--- config.mk ---
export PLATFORM = ihp-sg13g2
export DESIGN_NAME = arbitro_memoria_dados
export DESIGN_NICKNAME = d
export VERILOG_FILES = /design/src/rtl/arbitro_memoria_dados_pkg.sv /design/src/rtl/arbitro_memoria_dados_seletor.sv /design/src/rtl/arbitro_memoria_dados.sv
export SDC_FILE = /design/constraint.sdc
export NUM_CORES = 1
export LEC_CHECK = 0
export BUFFER_PORTS_ARGS = -buffer_cell sg13g2_buf_2
export CAP_MARGIN = 20
export CORE_UTILIZATION = 43
export DETAILED_ROUTE_END_ITERATION = 12
export GPL_TIMING_DRIVEN = 0
export PLACE_DENSITY = 0.82
export SLEW_MARGIN = 20
export SYNTH_ARGS = -nofsm -noshare
export SYNTH_HDL_FRONTEND = slang
export SYNTH_SLANG_ARGS = --single-unit
export TNS_END_PERCENT = 20
--- constraint.sdc ---
create_clock -name clk -period 1.9 [get_ports clk]
set_input_delay 0.19 -clock clk [delete_from_list [all_inputs] [get_ports clk]]
set_output_delay 0.19 -clock clk [all_outputs]
set_load 0.02 [all_outputs]
--- src/rtl/arbitro_memoria_dados_pkg.sv ---
// Shared constants and FSM state encoding for the two-master data memory arbiter.
package pkg_arbitro_memoria;

  localparam int DATA_WIDTH_DEF = 32;
  localparam int ADDR_WIDTH_DEF = 32;
  localparam int RAM_SIZE_DEF   = 2048;

  typedef enum logic [1:0] {
    IDLE  = 2'd0,
    ISSUE = 2'd1,
    RESP  = 2'd2
  } estado_t;

endpackage

--- src/rtl/arbitro_memoria_dados_seletor.sv ---
// Combinational round-robin pick between two requesters; prio is owned by the parent FSM.
module seletor_round_robin (
  input  logic req0,
  input  logic req1,
  input  logic prio,
  output logic grant_idx,
  output logic grant_valid
);

  assign grant_valid = req0 | req1;
  // A lone requester wins outright; prio only breaks ties.
  assign grant_idx   = (req0 && req1) ? prio : req1;

endmodule

--- src/rtl/arbitro_memoria_dados.sv ---
// Two-master arbiter/sequencer for the single-port data memory (IDLE -> ISSUE -> RESP).
// The mem_* outputs double as the latched transaction, so they hold outside ISSUE.
module arbitro_memoria_dados
  import pkg_arbitro_memoria::*;
#(
  parameter int DATA_WIDTH = DATA_WIDTH_DEF,
  parameter int ADDR_WIDTH = ADDR_WIDTH_DEF,
  parameter int RAM_SIZE   = RAM_SIZE_DEF
) (
  input  logic                  clk,
  input  logic                  reset,
  input  logic                  req0,
  input  logic                  we0,
  input  logic [ADDR_WIDTH-1:0] addr0,
  input  logic [DATA_WIDTH-1:0] wdata0,
  output logic                  ack0,
  output logic [DATA_WIDTH-1:0] rdata0,
  output logic                  erro0,
  input  logic                  req1,
  input  logic                  we1,
  input  logic [ADDR_WIDTH-1:0] addr1,
  input  logic [DATA_WIDTH-1:0] wdata1,
  output logic                  ack1,
  output logic [DATA_WIDTH-1:0] rdata1,
  output logic                  erro1,
  output logic                  mem_we,
  output logic [ADDR_WIDTH-1:0] mem_addr,
  output logic [DATA_WIDTH-1:0] mem_datain,
  input  logic [DATA_WIDTH-1:0] mem_dataout,
  output logic                  ocupado
);

  localparam logic [ADDR_WIDTH-1:0] LIMITE = ADDR_WIDTH'(RAM_SIZE);

  estado_t r_state;
  logic    r_prio;
  logic    r_master;
  logic    r_fora;
  logic    r_ack0;
  logic    r_ack1;
  logic    r_erro;

  logic                  w_gnt;
  logic                  w_gnt_valid;
  logic                  w_we_sel;
  logic [ADDR_WIDTH-1:0] w_addr_sel;
  logic [DATA_WIDTH-1:0] w_wdata_sel;
  logic                  w_in_range;

  seletor_round_robin u_seletor (
    .req0        (req0),
    .req1        (req1),
    .prio        (r_prio),
    .grant_idx   (w_gnt),
    .grant_valid (w_gnt_valid)
  );

  assign w_we_sel    = w_gnt ? we1    : we0;
  assign w_addr_sel  = w_gnt ? addr1  : addr0;
  assign w_wdata_sel = w_gnt ? wdata1 : wdata0;
  assign w_in_range  = (w_addr_sel < LIMITE);

  always_ff @(posedge clk or posedge reset) begin
    if (reset) begin
      r_state    <= IDLE;
      r_prio     <= 1'b0;
      r_master   <= 1'b0;
      r_fora     <= 1'b0;
      r_ack0     <= 1'b0;
      r_ack1     <= 1'b0;
      r_erro     <= 1'b0;
      mem_we     <= 1'b0;
      mem_addr   <= '0;
      mem_datain <= '0;
    end else begin
      case (r_state)
        IDLE: begin
          r_ack0 <= 1'b0;
          r_ack1 <= 1'b0;
          r_erro <= 1'b0;
          if (w_gnt_valid) begin
            r_master   <= w_gnt;
            r_prio     <= ~w_gnt;
            r_fora     <= ~w_in_range;
            mem_addr   <= w_addr_sel;
            mem_datain <= w_wdata_sel;
            mem_we     <= w_we_sel & w_in_range;
            r_state    <= ISSUE;
          end
        end
        ISSUE: begin
          mem_we  <= 1'b0;
          r_ack0  <= ~r_master;
          r_ack1  <= r_master;
          r_erro  <= r_fora;
          r_state <= RESP;
        end
        RESP: begin
          r_ack0  <= 1'b0;
          r_ack1  <= 1'b0;
          r_erro  <= 1'b0;
          r_state <= IDLE;
        end
        default: begin
          mem_we  <= 1'b0;
          r_ack0  <= 1'b0;
          r_ack1  <= 1'b0;
          r_erro  <= 1'b0;
          r_state <= IDLE;
        end
      endcase
    end
  end

  // Memory read data is only valid during RESP, so it is steered combinationally.
  assign ack0    = r_ack0;
  assign ack1    = r_ack1;
  assign erro0   = r_ack0 & r_erro;
  assign erro1   = r_ack1 & r_erro;
  assign rdata0  = (r_ack0 && !r_erro) ? mem_dataout : '0;
  assign rdata1  = (r_ack1 && !r_erro) ? mem_dataout : '0;
  assign ocupado = (r_state != IDLE);

endmodule

Word-level counts from Yosys, hierarchy flattened
Index checks and enable logic that the tools add are counted.

Output and inout port bits: 134. Bits in registers: 73. Input bits: 166.

Magnitude comparators: 1. Bitwise logic cells: 8. Reduce and logical (&&, ||, !) cells: 8. Equal/unequal tests: 3. Mux-type cells: 13.

Operator list (count): two-way mux 32 bit (4); < comparator 32 x 12 -> 1 bit, second input constant (1); two-way mux 1 bit (6); NOT 1 bit (4); case mux 2 bit (2 select lines) (1); AND reduction 2 bit (2); AND 1 bit (3); logical AND 1 bit (3); == test 2 x 1 -> 1 bit, second input constant (1); == test 2 bit, second input constant (1); logical NOT 2 bit (1); two-way mux 2 bit (1); inequality test 2 x 1 -> 1 bit, second input constant (1); case mux 1 bit (2 select lines) (1); nonzero test 2 bit (1); logical NOT 1 bit (1); OR 1 bit (1).

Logic depth before layout (Yosys ltp)
Depth in word-level cells: 7. Depth in mapped cells: 8.

Modules after synthesis
From an unflattened synthesis, not the netlist that was laid out.

Cells, all modules: 467. Area total of the unflattened synthesis: 7103.4 µm².

By module, submodules not included: arbitro_memoria_dados (area each 7076.2 µm², times used 1, cells an instance 464, sequential area each 3576.2 µm²); seletor_round_robin (area each 27.2 µm², times used 1, cells an instance 3, sequential area each 0.0 µm²).

Worst setup path before layout
OpenSTA, ideal clock, no wires.

Path kind: in2reg. Start: input req0. End: register mem_addr[0]. Arrival time: 0.823 ns. Setup slack: 0.949 ns. Stages: 8. Cell sequence: inv_1 o21ai_1 buf_4 nor2b_2 buf_8 buf_16 a22oi_1 o21ai_1.

Longest elaborated chain between the ends: 3.

RTL lines: from (decl) (RTL line arbitro_memoria_dados.sv:12) `input logic req0,`; logical AND 1 bit (RTL line arbitro_memoria_dados_seletor.sv:12) `assign grant_idx = (req0 && req1) ? prio : req1;`; two-way mux 1 bit (RTL line arbitro_memoria_dados_seletor.sv:12); two-way mux 32 bit (RTL line arbitro_memoria_dados.sv:59) `assign w_addr_sel = w_gnt ? addr1 : addr0;`; to (signal assigned) (RTL line arbitro_memoria_dados.sv:85) `mem_addr <= w_addr_sel;`; to (decl) (RTL line arbitro_memoria_dados.sv:27) `output logic [ADDR_WIDTH-1:0] mem_addr,`.

Parallel ways exist; a longest one is shown, timed or not. A chain may end at the register's enable or synchronous reset.

Worst setup path after layout
Start: register r_ack0 (netlist: ack0). End: output rdata0[8].

Longest elaborated chain between the ends: 2.

RTL lines: from (decl) (RTL line arbitro_memoria_dados.sv:39) `logic r_ack0;`; from (signal assigned) (RTL line arbitro_memoria_dados.sv:93) `r_ack0 <= ~r_master;`; logical AND 1 bit (RTL line arbitro_memoria_dados.sv:120) `assign rdata0 = (r_ack0 && !r_erro) ? mem_dataout : '0;`; two-way mux 32 bit (RTL line arbitro_memoria_dados.sv:120); to (decl) (RTL line arbitro_memoria_dados.sv:17) `output logic [DATA_WIDTH-1:0] rdata0,`.

No other way between the ends.

==> impl_metrics.csv <==
group,metric,value,unit
power,power.leakage,431.9,nW
logic_synthesis,synth_top_area_share,51.98,%
logic_synthesis,yosysTopAreaCell,"sg13g2_dfrbpq_1",
logic_synthesis,ys_seq_elements,73,
sta,timing.final.crit_share,77.66,%
global_route,total_gr_overflow,0,
power,cellPowerDensity,724.9,nW/um^2
sta,final.setup.tns,0,ns
route,vias_per_cell,5.466,
global_route,gr-usage-all-layers,10.86,%
cts,cts.sinks,73,
cts,cts.repair_timing.setup_buffer_count,0,
logic_synthesis,yosysSeqAreaShare,51.98,%
power,p_clk_share,14.3,%
cts,cts_made_buffers,17,
min_path,worstHoldPathType,"primary input to register",
die,dieArea,26090,sq um
cts,cts_max_path_buffers,2,
power,p_sw_share,31.04,%
power,power.combinational.fraction,40.9,%
logic_synthesis,ys_types,25,
logic_synthesis,syn-cell-area,6882,sq um
logic_synthesis,synth_nets,548,
logic_synthesis,synth.top_cells.by_area,"sg13g2_dfrbpq_1 (52%), sg13g2_mux2_1 (11%), sg13g2_and2_1 (9.1%), sg13g2_a22oi_1 (6.8%), sg13g2_o21ai_1 (6.2%)",
power,power.ir.vdd_worst,16690,uV
placement,hpwl,18560,um
logic_synthesis,postSynth.topFlopCell,"sg13g2_dfrbpq_1",
critical_path,critPathMaxFanout,8,
critical_path,timing.critical_path.from_type,"register",
layout,final_cell_count_no_fill,742,
logic_synthesis,syn_inst,382,
global_route,antenna_violations_before_repair,0,
layout,stdcell_area,10290,sq um
die,chipWidth,161.5,um
job,max_cap_viol_count,0,
status,failing_checks,"fanout limit",
route,wl_per_cell,29.29,um
global_route,grt_pass1_vias,4060,
route,metal3_wirelength,9288,um
route,route.metal4.wl,720,um
logic_synthesis,synth_top_cells_by_count,"sg13g2_dfrbpq_1 (73), sg13g2_and2_1 (69), sg13g2_inv_1 (48), sg13g2_o21ai_1 (47)",
cts,clk_latency,0.33,ns
layout,drive_gt1_share,45.55,%
power,p_switching,2.316,mW
sta,slew-limit-headroom,89.59,%
layout,finalCoreUtilization,65.36,%
power,power,7.462,mW
placement,pre_cts_slack,0.4167,ns
placement,placed_cells_incl_taps,718,
status,status,"finished with violations",
die,placementRows,33,
route,detail_route.iter0.violations,240,
power,power_report.internal_total,5.145,mW
placement,buffer_ports.inserted,299,
sta,grt_setup_unrepaired,"no",
critical_path,worstPathArrival,1.29,ns
cts,htreeDepth,4,
placement,placed_area,9863,sq um
die,nWellTaps,0,
logic_synthesis,synth.yosys.warnings,1,
global_route,grt_max_degree,17,
die,die_h,161.5,um
sta,fanout_violations,1,
placement,place_congestion,0.6001,
route,detailedRoute.firstPassIterationCount,4,
route,routed_wl,21730,um
route,detailroute.via_count,4056,
sta,setup_viol,0,
cts,clock_pin_slew_worst_setup_and_hold_paths,0.03,ns
layout,final_net_count,903,
sta,layout_min_cycle_time,1.476,ns
cts,cts-root-buf,"sg13g2_buf_4",
layout,largest_registers,"mem_addr (32), mem_datain (32), r_state (2)",
die,io_pins,300,
die,fp.coreArea,15750,sq um
sta,holdWs,0.05500,ns
logic_synthesis,postSynthAreaPerCell,18.02,sq um
critical_path,timing_worst_setup_path_type,"register to output pin",
cts,post_cts_resized,0,
global_route,global_route_wire_length_before_repair,31510,um
sta,worstMarginPinSlew,0.2610,ns
cts,tritoncts_clock_tree,"built",
sta,drv_slew,0,
sta,hold_viol,0,
critical_path,worst-endpoint-required,1.71,ns
sta,skew,0.003824,ns
critical_path,worstSetupEndpointType,"output pin",
route,detail_route.drc_violations,0,
route,number_of_nets_still_failing_antenna_checks_after_routing,0,
layout,syn_to_layout_area_delta,49.57,%
layout,number_of_antenna_diodes,0,
logic_synthesis,synth.most_common_cell,"sg13g2_dfrbpq_1",
die,start_util,43.70,%
route,routedLengthmetal2,11720,um
sta,postLayoutSetupSlackWorst,0.4244,ns
power,seq_power_share,44.8,%
sta,fmax,677.7,MHz
cts,ctsHoldBuffers,0,
-- logic make-up (layout without fill, tap and decap cells) --
kind of cell           after synthesis  in the layout  synth area share (%)
and+or+nand+nor                     99             99                 13.29
DFF                                 73             73                 51.98
muxes                               43             43                 11.34
buffers and inverters               75            435                 10.10
AOI/OAI and AO/OA                   92             92                 13.29
-- cells in the final DEF, fill, tap and decap left out, types with 2 or more instances in the layout --
master,netlist,layout
sg13g2_buf_2,9,308
sg13g2_dfrbpq_1,73,73
sg13g2_and2_1,69,69
sg13g2_inv_1,48,55
sg13g2_o21ai_1,47,47
sg13g2_mux2_1,43,43
sg13g2_a22oi_1,43,43
sg13g2_buf_1,6,43
sg13g2_buf_8,2,18
sg13g2_nor4_1,8,8
sg13g2_buf_4,5,6
sg13g2_nor2_1,5,5
sg13g2_nor2b_1,5,5
sg13g2_buf_16,4,4
sg13g2_nand2_1,3,3
sg13g2_nor3_1,2,2
sg13g2_nand4_1,2,2
-- critical path, stage by stage (launching register included) --
cell and delay, ns:
sg13g2_dfrbpq_1 0.19, sg13g2_nor2b_1 0.22, sg13g2_buf_1 0.15, sg13g2_buf_1 0.17, sg13g2_and2_1 0.12, sg13g2_buf_2 0.11
-- per-layer routing --
metal	share of wire (%)	up-vias	track usage [%]
Metal5	0	-	0
Metal3	43	118	16.29
Metal1	-	2073	-
Metal2	54	1865	28.41
Metal4	3.3	0	0.1737
-- power by group through the flow --
stage	logic, mW	clock network (mW)	registers, mW
after floorplan	1.42	0	3.72
after global placement	2.90	0	3.36
after detailed placement	3.07	0	3.36
after CTS	3.07	1.08	3.35
after global routing	3.29	1.15	3.41
final	3.05	1.06	3.35
-- final timing paths --
path	from	end	slack [ns]	depth (start not counted)
max	ack0$_DFF_PP0_	rdata0[8]	0.42	5
min	wdata1[31]	mem_datain[31]$_DFFE_PP0P_	0.06	3
max reg2reg	r_state[0]$_DFFE_PP0P_	mem_datain[11]$_DFFE_PP0P_	0.49	8
min reg2reg	r_fora$_DFFE_PP0P_	r_erro$_DFF_PP0_	0.28	1
max in group asynchronous	reset	mem_datain[18]$_DFFE_PP0P_	0.96	6
min in group asynchronous	reset	mem_datain[30]$_DFFE_PP0P_	0.33	4
-- cell type report --
| class | count | area (sq um) |
|---|---|---|
| fillers | 759 | 5454 |
| flip-flops and latches | 73 | 3576 |
| repair buffers | 336 | 2981 |
| multi-input cells | 234 | 2611 |
| plain buffers | 26 | 426.4 |
| clock buffers | 17 | 391.9 |
| inverters | 49 | 268.5 |
| clock inverters | 7 | 38.10 |
(Power assumes the default switching activity.)
